File: src/rtl/dsp_frame_sequencer.sv
// dsp_frame_sequencer: instruction-memory PC generator for the DSP core.
// Each program pass is aligned to an external sample tick. Overrun (tick
// before the program finished) and loss of sample lock are detected, and
// parameter-bank swaps are applied only on frame boundaries.
// Interface semantics: sample_tick, swap_req and overrun_clr are single-cycle
// pulses sampled on the rising clock edge; run_en is a level. All outputs are
// registered. frame_start and swap_ack are one-cycle pulses.
module dsp_frame_sequencer #(
  parameter int CYCLES_PER_SAMPLE = 2048,
  parameter int PROGRAM_LEN       = 2048,
  parameter int PC_WIDTH          = (PROGRAM_LEN > 1) ? $clog2(PROGRAM_LEN) : 1,
  parameter int SLACK             = 16,
  parameter int BANK_BITS         = 1,
  parameter int FRAME_CNT_WIDTH   = 16
) (
  input  logic                       clk,
  input  logic                       reset,
  input  logic                       sample_tick,
  input  logic                       run_en,
  input  logic                       swap_req,
  input  logic                       overrun_clr,
  output logic [PC_WIDTH-1:0]        pc,
  output logic                       exec_en,
  output logic                       frame_start,
  output logic [FRAME_CNT_WIDTH-1:0] frame_count,
  output logic [BANK_BITS-1:0]       param_bank,
  output logic                       swap_ack,
  output logic                       locked,
  output logic                       overrun,
  // debug view of the sequencer state: 0 IDLE, 1 WAIT_SYNC, 2 RUN, 3 HOLD
  output logic [1:0]                 dbg_state
);

  // The watchdog must be able to hold the full window value.
  localparam int WD_LIMIT = CYCLES_PER_SAMPLE + SLACK;
  localparam int WD_WIDTH = $clog2(WD_LIMIT + 1);

  localparam logic [PC_WIDTH-1:0] PC_LAST = PC_WIDTH'(PROGRAM_LEN - 1);
  localparam logic [WD_WIDTH-1:0] WD_LAST = WD_WIDTH'(WD_LIMIT - 1);

  typedef enum logic [1:0] {
    IDLE      = 2'd0,
    WAIT_SYNC = 2'd1,
    RUN       = 2'd2,
    HOLD      = 2'd3
  } state_t;

  state_t              state_q;
  logic [WD_WIDTH-1:0] watchdog;
  logic                swap_pending;

  logic pc_last;
  logic wd_expired;
  logic accept_tick;
  logic overrun_hit;

  assign dbg_state = state_q;

  // Decode whether this cycle's tick starts a frame and whether it is an overrun.
  // In RUN a tick is accepted unless the frame is stopping on its last
  // instruction (run_en low), where leaving to IDLE takes priority.
  always_comb begin
    pc_last     = (pc == PC_LAST);
    wd_expired  = (watchdog == WD_LAST);
    accept_tick = 1'b0;
    case (state_q)
      WAIT_SYNC: accept_tick = run_en && sample_tick;
      RUN:       accept_tick = sample_tick && (run_en || !pc_last);
      HOLD:      accept_tick = run_en && sample_tick;
      default:   accept_tick = 1'b0;
    endcase
    overrun_hit = accept_tick && (state_q == RUN) && !pc_last;
  end

  // Sequencer FSM with all outputs registered.
  always_ff @(posedge clk) begin
    if (reset) begin
      state_q      <= IDLE;
      pc           <= '0;
      exec_en      <= 1'b0;
      frame_start  <= 1'b0;
      frame_count  <= '0;
      param_bank   <= '0;
      swap_ack     <= 1'b0;
      locked       <= 1'b0;
      overrun      <= 1'b0;
      swap_pending <= 1'b0;
      watchdog     <= '0;
    end else begin
      frame_start <= 1'b0;
      swap_ack    <= 1'b0;

      // Clear first so a coincident overrun event wins.
      if (overrun_clr) overrun <= 1'b0;
      if (overrun_hit) overrun <= 1'b1;

      if (accept_tick) begin
        // Frame start: pc=0 of a new pass, swap applied on this same edge.
        state_q     <= RUN;
        pc          <= '0;
        exec_en     <= 1'b1;
        frame_start <= 1'b1;
        frame_count <= frame_count + FRAME_CNT_WIDTH'(1);
        watchdog    <= '0;
        locked      <= 1'b1;
        if (swap_pending || swap_req) begin
          param_bank <= param_bank + BANK_BITS'(1);
          swap_ack   <= 1'b1;
        end
        swap_pending <= 1'b0;
      end else begin
        if (swap_req) swap_pending <= 1'b1;
        case (state_q)
          IDLE: begin
            pc      <= '0;
            exec_en <= 1'b0;
            if (run_en) state_q <= WAIT_SYNC;
          end
          WAIT_SYNC: begin
            pc      <= '0;
            exec_en <= 1'b0;
            if (!run_en) begin
              state_q <= IDLE;
              locked  <= 1'b0;
            end
          end
          RUN: begin
            watchdog <= watchdog + WD_WIDTH'(1);
            if (pc_last) begin
              pc      <= '0;
              exec_en <= 1'b0;
              if (run_en) begin
                state_q <= HOLD;
              end else begin
                state_q <= IDLE;
                locked  <= 1'b0;
              end
            end else if (wd_expired) begin
              state_q <= WAIT_SYNC;
              locked  <= 1'b0;
              pc      <= '0;
              exec_en <= 1'b0;
            end else begin
              pc <= pc + PC_WIDTH'(1);
            end
          end
          HOLD: begin
            watchdog <= watchdog + WD_WIDTH'(1);
            pc       <= '0;
            exec_en  <= 1'b0;
            if (!run_en) begin
              state_q <= IDLE;
              locked  <= 1'b0;
            end else if (wd_expired) begin
              state_q <= WAIT_SYNC;
              locked  <= 1'b0;
            end
          end
          default: state_q <= IDLE;
        endcase
      end
    end
  end

endmodule

File: config.mk
export PLATFORM = asap7
export DESIGN_NAME = dsp_frame_sequencer
export DESIGN_NICKNAME = d
export VERILOG_FILES = /design/src/rtl/dsp_frame_sequencer.sv
export SDC_FILE = /design/constraint.sdc
export NUM_CORES = 1
export LEC_CHECK = 0
export ABC_AREA = 1
export BUFFER_PORTS_ARGS = -buffer_cell BUFx2_ASAP7_75t_R
export CORE_AREA = 1 1 13.6 13.8
export CORNER = TC
export CTS_BUF_LIST = BUFx8_ASAP7_75t_R BUFx16f_ASAP7_75t_R
export DETAILED_ROUTE_END_ITERATION = 10
export DIE_AREA = 0 0 14.6 14.8
export HOLD_SLACK_MARGIN = 3.0
export MAX_ROUTING_LAYER = M5
export PLACE_DENSITY_LB_ADDON = 0.12
export REMOVE_ABC_BUFFERS = 1
export SYNTH_ARGS = -nofsm -noshare
export SYNTH_HDL_FRONTEND = slang
export SYNTH_SLANG_ARGS = --single-unit
File: constraint.sdc
# times in ps, capacitances in fF
create_clock -name clk -period 720 [get_ports clk]
set_clock_uncertainty 5 [all_clocks]
set_input_delay 144 -clock clk [delete_from_list [all_inputs] [get_ports clk]]
set_output_delay 144 -clock clk [all_outputs]
set_load 1 [all_outputs]
Word-level counts from Yosys, hierarchy flattened

Cells that the tools add are included.

$add $sub $neg: 4
Equal/unequal tests: 10
Mux-type cells: 26
Bitwise gates (word level): 1
Reductions and logical operators: 18

Operator list:

| cell                                                 | count |
|---|---|
| 2-to-1 mux 11 bit                                    | 2 |
| case mux 11 bit (2 select lines)                     | 1 |
| adder 16 x 1 -> 16 bit (second input constant)       | 1 |
| 2-to-1 mux 2 bit                                     | 7 |
| adder 12 x 1 -> 12 bit (second input constant)       | 1 |
| equality test 12 bit (second input constant)         | 1 |
| 2-to-1 mux 1 bit                                     | 12 |
| adder 11 x 1 -> 11 bit (second input constant)       | 1 |
| equality test 11 bit (second input constant)         | 1 |
| case mux 2 bit (4 select lines)                      | 1 |
| OR reduction 2 bit                                   | 4 |
| != test 3 bit (second input constant)                | 2 |
| AND reduction 2 bit                                  | 3 |
| equality test 2 bit (second input constant)          | 2 |
| logical AND 1 bit                                    | 4 |
| != test 2 bit (second input constant)                | 2 |
| != test 4 bit (second input constant)                | 1 |
| case mux 1 bit (2 select lines)                      | 2 |
| nonzero test 4 bit                                   | 1 |
| case mux 1 bit (3 select lines)                      | 1 |
| OR reduction 3 bit                                   | 1 |
| equality test 2 x 1 -> 1 bit (second input constant) | 1 |
| logical NOT 2 bit                                    | 1 |
| logical OR 1 bit                                     | 2 |
| other kinds (4)                                      | 4 |

Register bits: 48
Bits of input ports: 6
Logic and storage cells: 71

Longest topological paths before layout

Gate-level depths: netlist of run 1.

Word-level depth: 8
Depth in mapped cells: 10

Least setup slack after synthesis of run 1

Ideal clock, no wire load.

Kind: input to register
Start: in sample_tick
End: reg frame_count[6]
Arrival time: 279.5 ps
Data required time: 697.1 ps
Path slack: 417.6 ps
Stages on the path: 6
Buffers on the path: 2
Cells stage by stage: OA21x2 -> OA21x2 -> BUFx6f -> BUFx12f -> AND2x2 -> OA21x2

Longest elaborated chain between the ends: 2
Elaborated cells on any way between the ends: 3

Ends and longest elaborated chain:

| what                                        | RTL line   | RTL |
|---|---|---|
| start, declared                             | 18         | `input logic sample_tick,` |
| logical AND 1 bit, on equally long branches | 68, 67, 69 |  |
| case mux 1 bit (2 select lines) (*)         | 66         | `case (state_q)` |
| end signal, assigned                        | 103        | `frame_count <= frame_count + FRAME_CNT_WIDTH'(1);` |
| end, declared                               | 25         | `output logic [FRAME_CNT_WIDTH-1:0] frame_count,` |

Mark *: on every way between the ends. The rest lies on a longest branch, timed or not.
A chain may end at the register's enable or synchronous reset.

Worst setup path in the final report of run 1

Start: reg state_q[1] (netlist: dbg_state[1])
End: reg watchdog[9]

Longest elaborated chain between the ends: 4
Elaborated cells on any way between the ends: 7

Ends and longest elaborated chain:

| what                                                                       | RTL line | RTL |
|---|---|---|
| start, declared                                                            | 48       | `state_t state_q;` |
| start signal, assigned                                                     | 78       | `state_q <= IDLE;` |
| start signal, assigned                                                     | 99       | `state_q <= RUN;` |
| start signal, assigned                                                     | 117      | `if (run_en) state_q <= WAIT_SYNC;` |
| equality test 2 bit / equality test 2 x 1 -> 1 bit (equally long branches) | 66, 113  |  |
| OR reduction 2 bit (no line)                                               | --       |  |
| case mux 1 bit (2 select lines)                                            | 66       |  |
| OR reduction 2 bit (no line)                                               | --       |  |
| end signal, assigned                                                       | 128      | `watchdog <= watchdog + WD_WIDTH'(1);` |
| end signal, assigned                                                       | 148      | `watchdog <= watchdog + WD_WIDTH'(1);` |
| end, declared                                                              | 49       | `logic [WD_WIDTH-1:0] watchdog;` |

Parallel ways exist; a longest one is shown, timed or not.

==> results.yml, run 1 <==
cts:
  cts_tree: "built"
  cts_buffer_depth: 2
  htree_num_levels: 2
  cts_sinks: 48
  cts_hold_buf: 0
  insertion_delay_ps: 50
  cts-root-buf: "BUFx8"
  cts-resized-gates: 0
  path_clk_slew_ps: 19
  numCtsBuffers: 5
  cts_setup_buffers: 0
setup_path:
  cp_num_buf_inv: 2
  cp_cell_sequence: "INVx3 -> NAND2x2 -> AOI21x1 -> OA21x2 -> NOR2x2 -> INVx2 -> NOR3x1"
  critical_path_class: "flip-flop to flip-flop"
  slowest_stage: "DFFHQNx1"
  cp-end-kind: "flip-flop"
  slowest_delay_ps: 91
  worstPathRequired_ps: 758
  cp_top_family: "compound AO/OA/AOI/OAI gates"
  crit_arrival_ps: 410
  path_max_fanout: 27
  cp-start-kind: "flip-flop"
timing:
  grt_setup_unrepaired: "false"
  relSlewSlack_pct: 56.6
  fin_ws_ps: 348
  post-route-min-period_ps: 372
  setup_viol: 0
  max_freq_mhz: 2690
  hold_violations: 0
  slew_violations: 0
  fin_crit_sh_pct: 51.7
  holdWs_ps: 49.2
  tns_ps: 0
  tightest_slew_ps: 139
die:
  die_h_um: 14.8
  die_w_um: 14.6
  row_count: 47
  start_util_pct: 24.4
  io_pins: 41
  dieArea_sq_um: 216
  core_area_sq_um: 159
routing:
  drc: 0
  num_vias: 2397
  antenna_left: 0
  wl_per_cell_um: 1.55
  drtIter0Drc: 79
  viasPerCell: 5.33
  firstDrtPassIters: 4
  finalWirelength_um: 699
worst_hold_path:
  min_path_type: "flip-flop to flip-flop"
synthesis:
  synth_warnings: 1
  yosysMostFrequentCell: "INVx1"
  syn_avg_cell_area_sq_um: 0.123
  yosysTopAreaCell: "DFFHQNx1"
  synth_top_cells_by_area: "DFFHQNx1, NOR2x1, NAND2x1, INVx1, AND2x2"
  yosys-top-cells-count: "INVx1, DFFHQNx1, NOR2x1"
  synthArstFlopShare_pct: 0
  synth-main-ff-cell: "DFFHQNx1"
  synth-seq-cells: 48
  synthDistinctLibCells: 26
  ys_seq_area_share_pct: 36.1
  syn_area_sq_um: 38.8
  syn_inst: 316
  yosysTopAreaCellShare_pct: 36.1
global_routing:
  grt_start_max_net_pins: 28
  grt_pass1_vias: 2403
  overflow: 0
  grt_use_total_pct: 5.56
  grt_pass1_wl_um: 1150
cells_and_area:
  final_nets: 361
  drive_gt1_share_pct: 29.8
  fillCellCount: 775
  syn_to_final_growth_pct: 15.5
  final_cells: 450
  antennaDiodeCount: 0
power:
  power_density_nw_per_um2: 3530
  fin_total_pwr_mw: 0.158
  p_leak_nw: 40.1
  ir_drop_v: 0.00137
placement:
  dp_cells: 442
  port_buffers: 40
  globalplace.congestion: 0.554
  dp_hpwl_um: 547
  post-place-ws_ps: 321
run:
  drv_cap: 0
run_status:
  outcome: "finished, final reports clean"
-- cells in the final DEF, fill, tap and decap left out, drive strengths merged --
master / netlist / layout
OA21: 14 / 14
NAND3: 3 / 3
OAI22: 1 / 1
DFFHQN: 48 / 48
AND3: 15 / 15
NOR2: 46 / 46
OR3: 3 / 3
AO21: 15 / 15
AOI21: 13 / 13
BUF: 8 / 47
OR4: 1 / 1
AND2: 22 / 22
OAI21: 11 / 11
XOR2: 12 / 12
NAND2: 31 / 31
AND4: 5 / 5
NOR3: 11 / 11
INV: 55 / 56
OR2: 2 / 2
-- registers in the layout (all words and copies together), names as in the netlist, 2 cells and up --
signal	flops
dbg_state	2
watchdog	12
pc	11
frame_count	16
-- power breakdown --
group | internal [mW] | switching [mW]
registers | 0.0805 | 0.00132
clock network | 0.0380 | 0.0272
logic | 0.00374 | 0.00708
total | 0.122 | 0.0356
-- logic make-up after synthesis --
| kind of cell | after synthesis | share of synthesized area [%] |
|---|---|---|
| xor gates and xnor gates | 12 | 4.96 |
| AOI/OAI and AO/OA | 54 | 14.7 |
| DFF | 48 | 36.1 |
| and+or+nand+nor | 139 | 35.1 |
| buffers and inverters | 63 | 9.14 |
-- final timing paths --
check / slack (ps) / endpoint / startpoint / cells past startpoint
max: 348 / watchdog[9] / dbg_state[1] / 7
max reg2reg: 348 / watchdog[9] / dbg_state[1] / 7
min: 49 / exec_en / exec_en / 1
min reg2reg: 49 / exec_en / exec_en / 1
-- worst reg2reg max path: cells and delay by family (launching register included) --
family,cells,stage delay [ps]
DFF,1,91
and+or+nand+nor,3,96
AOI/OAI and AO/OA,2,104
buffers and inverters,2,69
-- metrics by stage --
stage,area (sq um),utilization [%]
detailed placement,43.3,27.3
global route,44.8,28.2
CTS,44.8,28.2
floorplan,37.7,-
finish,44.8,28.2
global placement,43.3,27.3
-- final cells by class --
cell class,count,area [sq um],area share (%)
multi-input combinational,205,21.2,47.4
sequential,48,14.0,31.3
timing repair buffer,40,2.92,6.51
tap,94,2.74,6.12
inverter,55,2.46,5.50
clock buffer,7,1.37,3.06
clock inverter,1,0.0437,0.0977
-- routing by layer --
layer  vias up  global-route usage [%]  wire (um)  part of all wire [%]
M7           -                       -          0                     0
M2        1236                    9.52        311                    44
M4          26                    1.59         39                   5.6
M6           0                       -          0                     0
M3          74                    7.98        319                    46
M1        1061                       -          -                     -
M5           0                    1.87         30                   4.3
Note: power is estimated with default switching activity, not from simulation.
==> inputs of run 2 (changes only) <==
Clock period 720 ps to 351 ps, I/O delays scaled along.
==> results.yml, run 2 (same netlist as run 1, synthesis figures left out) <==
cts:
  insertion_delay_ps: 51
  cts-root-buf: "BUFx8"
  cts_setup_buffers: 0
  cts_buffer_depth: 2
  cts_tree: "built"
  cts-resized-gates: 0
  numCtsBuffers: 5
  cts_sinks: 48
  htree_num_levels: 2
  path_clk_slew_ps: 18
  cts_hold_buf: 0
timing:
  fin_crit_sh_pct: 93.9
  slew_violations: 0
  grt_setup_unrepaired: "false"
  post-route-min-period_ps: 330
  max_freq_mhz: 3030
  relSlewSlack_pct: 63.2
  tns_ps: 0
  setup_viol: 0
  tightest_slew_ps: 118
  hold_violations: 0
cells_and_area:
  multi_input_area_sq_um: 21.2
  final_common_cell: "INVx1"
  top_register: "frame_count"
  drive_gt1_share_pct: 30.8
  largestRegisters: "frame_count (16), watchdog (12), pc (11)"
  layout.cells.most_common_list: "INVx1, DFFHQNx1, NOR2x1"
  final_nets: 365
  antennaDiodeCount: 0
  post-route-util_pct: 28.3
  seqCellArea_sq_um: 14.0
  final_cells: 454
  largest_reg_flops: 16
  syn_to_final_growth_pct: 16.1
  fillCellCount: 787
global_routing:
  grt_use_total_pct: 5.53
  overflow: 0
  grt_start_max_net_pins: 16
  grt_pass1_vias: 2428
  m3_usage_pct: 8.25
  grt_pass1_wl_um: 1130
  grt_util_m2_pct: 8.99
  top_usage_layer: "M2"
  m4_usage_pct: 1.66
setup_path:
  worstPathRequired_ps: 385
  r2r-end: "frame_count[7]"
  slowest_delay_ps: 67
  critical_path_class: "flip-flop to flip-flop"
  slowest_stage: "DFFHQNx1"
  cp_cell_sequence: "NOR2x2 -> NAND2x2 -> NOR2x2 -> AOI21x1 -> OA21x2 -> BUFx3 -> AND2x2 -> OA21x2"
  r2r-start: "pc[1]"
  cp-start-kind: "flip-flop"
  r2r_cells: 8
  crit_arrival_ps: 363
  cp-end-kind: "flip-flop"
  path_max_fanout: 15
  r2r_slack_ps: 21
worst_hold_path:
  min_path_type: "input port to flip-flop"
  min_to: "swap_ack"
  worstHoldStart: "reset"
  min_delay_path_depth: 2
placement:
  dp_cells: 446
  globalplace.congestion: 0.581
  port_buffers: 40
  dp_hpwl_um: 554
die:
  start_util_pct: 24.4
  row_count: 47
  io_pins: 41
  dieArea_sq_um: 216
  die_h_um: 14.8
  core_area_sq_um: 159
  die_w_um: 14.6
routing:
  num_vias: 2445
  viasPerCell: 5.39
  finalWirelength_um: 720
  wl_per_cell_um: 1.59
  antenna_left: 0
  firstDrtPassIters: 3
  drc: 0
  drtIter0Drc: 81
power:
  fin_total_pwr_mw: 0.316
  ir_drop_v: 0.00185
  p_leak_nw: 40.5
  power_density_nw_per_um2: 7030
run:
  drv_cap: 0
run_status:
  outcome: "finished, final reports clean"
## run 2: where the power goes
group / total (mW) / internal (mW) / switching, mW
sequential: 0.167 / 0.165 / 0.00211
combinational: 0.0241 / 0.00849 / 0.0156
clock: 0.125 / 0.0689 / 0.0562
total: 0.316 / 0.242 / 0.0739
## run 2: final cells by class
| type | instances | share of cell area, % |
|---|---|---|
| Clock buffer | 7 | 2.72 |
| Sequential cell | 48 | 31.1 |
| Multi-Input combinational cell | 205 | 47.2 |
| Clock inverter | 1 | 0.162 |
| Tap cell | 94 | 6.09 |
| Timing Repair Buffer | 44 | 7.26 |
| Inverter | 55 | 5.48 |
## run 2: per-stage QoR
| step | instance area [sq um] | setup slack (ps) | hold WS, ps |
|---|---|---|---|
| after floorplan | 37.7 | 26.3 | 44.4 |
| after global placement | 43.7 | 21.5 | 49.3 |
| after detailed placement | 43.7 | 18.4 | 50.0 |
| after CTS | 45.0 | 20.5 | 33.3 |
| after global routing | 45.0 | 5.78 | 34.2 |
| final | 45.0 | 21.3 | 34.4 |
## run 2: worst max path at each step
stage                       startpoint        endpoint  slack [ps]  depth (start not counted)
after floorplan           dbg_state[1]     watchdog[9]          26                          6
after global placement           pc[1]  frame_count[8]          22                          8
after detailed placement         pc[0]  frame_count[7]          18                          8
after CTS                        pc[1]     watchdog[9]          21                          8
after global routing             pc[1]     watchdog[9]           6                          8
final                            pc[1]  frame_count[7]          21                          8
## run 2: layer usage
metal  vias to the layer above  routed length (um)
M4                          26                  42
M3                          85                 334
M1                        1069                   -
M5                           0                  29
M2                        1265                 314
M7                           -                   0
M6                           0                   0
## run 2: worst max-delay path: cells and delay by family, from the launching register on
family,cells,cell delay [ps]
flip-flops,1,67
buffers and inverters,1,42
AO/OA/AOI/OAI,3,101
AND/OR/NAND/NOR,4,100
==> inputs of run 3 (changes only) <==
Settings changed: CTS_CLUSTER_SIZE from default to 12, REMOVE_ABC_BUFFERS 1 to default, SLEW_MARGIN from default to 20.
==> results.yml, run 3 (same netlist as run 1, synthesis figures left out) <==
timing:
  tightest_slew_ps: 109
  max_freq_mhz: 3110
  setup_viol: 0
  post-route-min-period_ps: 322
  hold_violations: 0
  grt_setup_unrepaired: "false"
  fin_crit_sh_pct: 91.7
  tns_ps: 0
  slew_violations: 0
  relSlewSlack_pct: 65.9
power:
  ir_drop_v: 0.00182
  power_density_nw_per_um2: 6660
  p_leak_nw: 40.3
routing:
  firstDrtPassIters: 3
  finalWirelength_um: 709
  antenna_left: 0
  drc: 0
  drtIter0Drc: 64
  wl_per_cell_um: 1.56
  viasPerCell: 5.35
  num_vias: 2428
die:
  die_h_um: 14.8
  core_area_sq_um: 159
  start_util_pct: 24.4
  die_w_um: 14.6
  dieArea_sq_um: 216
  row_count: 47
  io_pins: 41
placement:
  dp_cells: 447
  port_buffers: 40
  dp_hpwl_um: 558
  globalplace.congestion: 0.556
global_routing:
  grt_pass1_vias: 2361
  overflow: 0
  grt_use_total_pct: 5.57
  grt_start_max_net_pins: 15
  grt_pass1_wl_um: 1140
cts:
  insertion_delay_ps: 50
  htree_num_levels: 2
  cts_setup_buffers: 0
  cts-resized-gates: 0
  cts-root-buf: "BUFx8"
  cts_hold_buf: 0
  cts_tree: "built"
  cts_sinks: 48
  numCtsBuffers: 5
  path_clk_slew_ps: 18
  cts_buffer_depth: 2
cells_and_area:
  syn_to_final_growth_pct: 15.6
  top_register: "frame_count"
  post-route-util_pct: 28.2
  final_nets: 366
  drive_gt1_share_pct: 30.8
  layout.cells.most_common_list: "INVx1, DFFHQNx1, NOR2x1"
  fillCellCount: 768
  final_cells: 454
  largestRegisters: "frame_count (16), watchdog (12), pc (11)"
  largest_reg_flops: 16
  final_common_cell: "INVx1"
  antennaDiodeCount: 0
setup_path:
  crit_arrival_ps: 360
  path_max_fanout: 14
  critical_path_class: "flip-flop to flip-flop"
  worstPathRequired_ps: 390
  cp-end-kind: "flip-flop"
  cp-start-kind: "flip-flop"
run:
  drv_cap: 0
worst_hold_path:
  min_path_type: "input port to flip-flop"
synthesis:
  synth.net_count: 322
run_status:
  outcome: "finished, final reports clean"
==> run 3: path summary, 6_finish.rpt <==
check                from           end  slack (ps)  cells past startpoint
hold / removal      reset  dbg_state[1]          35                      2
hold reg to reg   exec_en       exec_en          50                      1
setup reg to reg    pc[1]   watchdog[9]          29                      8
setup / recovery    pc[1]   watchdog[9]          29                      8
==> run 3: cell type report <==
cell class | count | area, sq um | share of cell area (%)
clock buffers | 5 | 0.875 | 1.95
flip-flops and latches | 48 | 14.0 | 31.2
clock inverters | 2 | 0.146 | 0.325
multi-input cells | 205 | 21.2 | 47.4
well taps | 94 | 2.74 | 6.12
repair buffers | 45 | 3.35 | 7.48
inverters | 55 | 2.46 | 5.50
==> run 3: critical path, cell delays in order (launching register included) <==
cell	delay, ps
DFFHQNx1	66
NOR2x2	26
NAND2x2	28
NOR2x2	21
AOI21x1	20
OA21x2	57
NOR2x2	43
INVx2	25
NOR3x1	19
==> run 3: per-layer routing <==
| layer | global-route usage (%) | wire [um] |
|---|---|---|
| M6 | - | 0 |
| M2 | 9.53 | 325 |
| M5 | 1.60 | 24 |
| M3 | 8.01 | 321 |
| M4 | 1.81 | 37 |
| M7 | - | 0 |
==> run 3: power breakdown <==
group / leakage [nW] / switching (mW) / total, mW / internal [mW]
clock: 1.35 / 0.0556 / 0.107 / 0.0511
sequential: 10.5 / 0.00211 / 0.167 / 0.165
combinational: 28.4 / 0.0156 / 0.0243 / 0.00869
total: 40.3 / 0.0733 / 0.298 / 0.225
==> run 3: metrics by stage <==
step	power [mW]	setup slack [ps]	hold WS (ps)	cell area, sq um
final	0.298	29.1	35.3	44.8
after global routing	0.309	7.02	34.1	44.8
after CTS	0.303	24.8	34.9	44.8
after detailed placement	0.198	26.5	49.6	43.8
after floorplan	0.194	70.5	44.6	38.8
after global placement	0.198	31.1	49.7	43.8
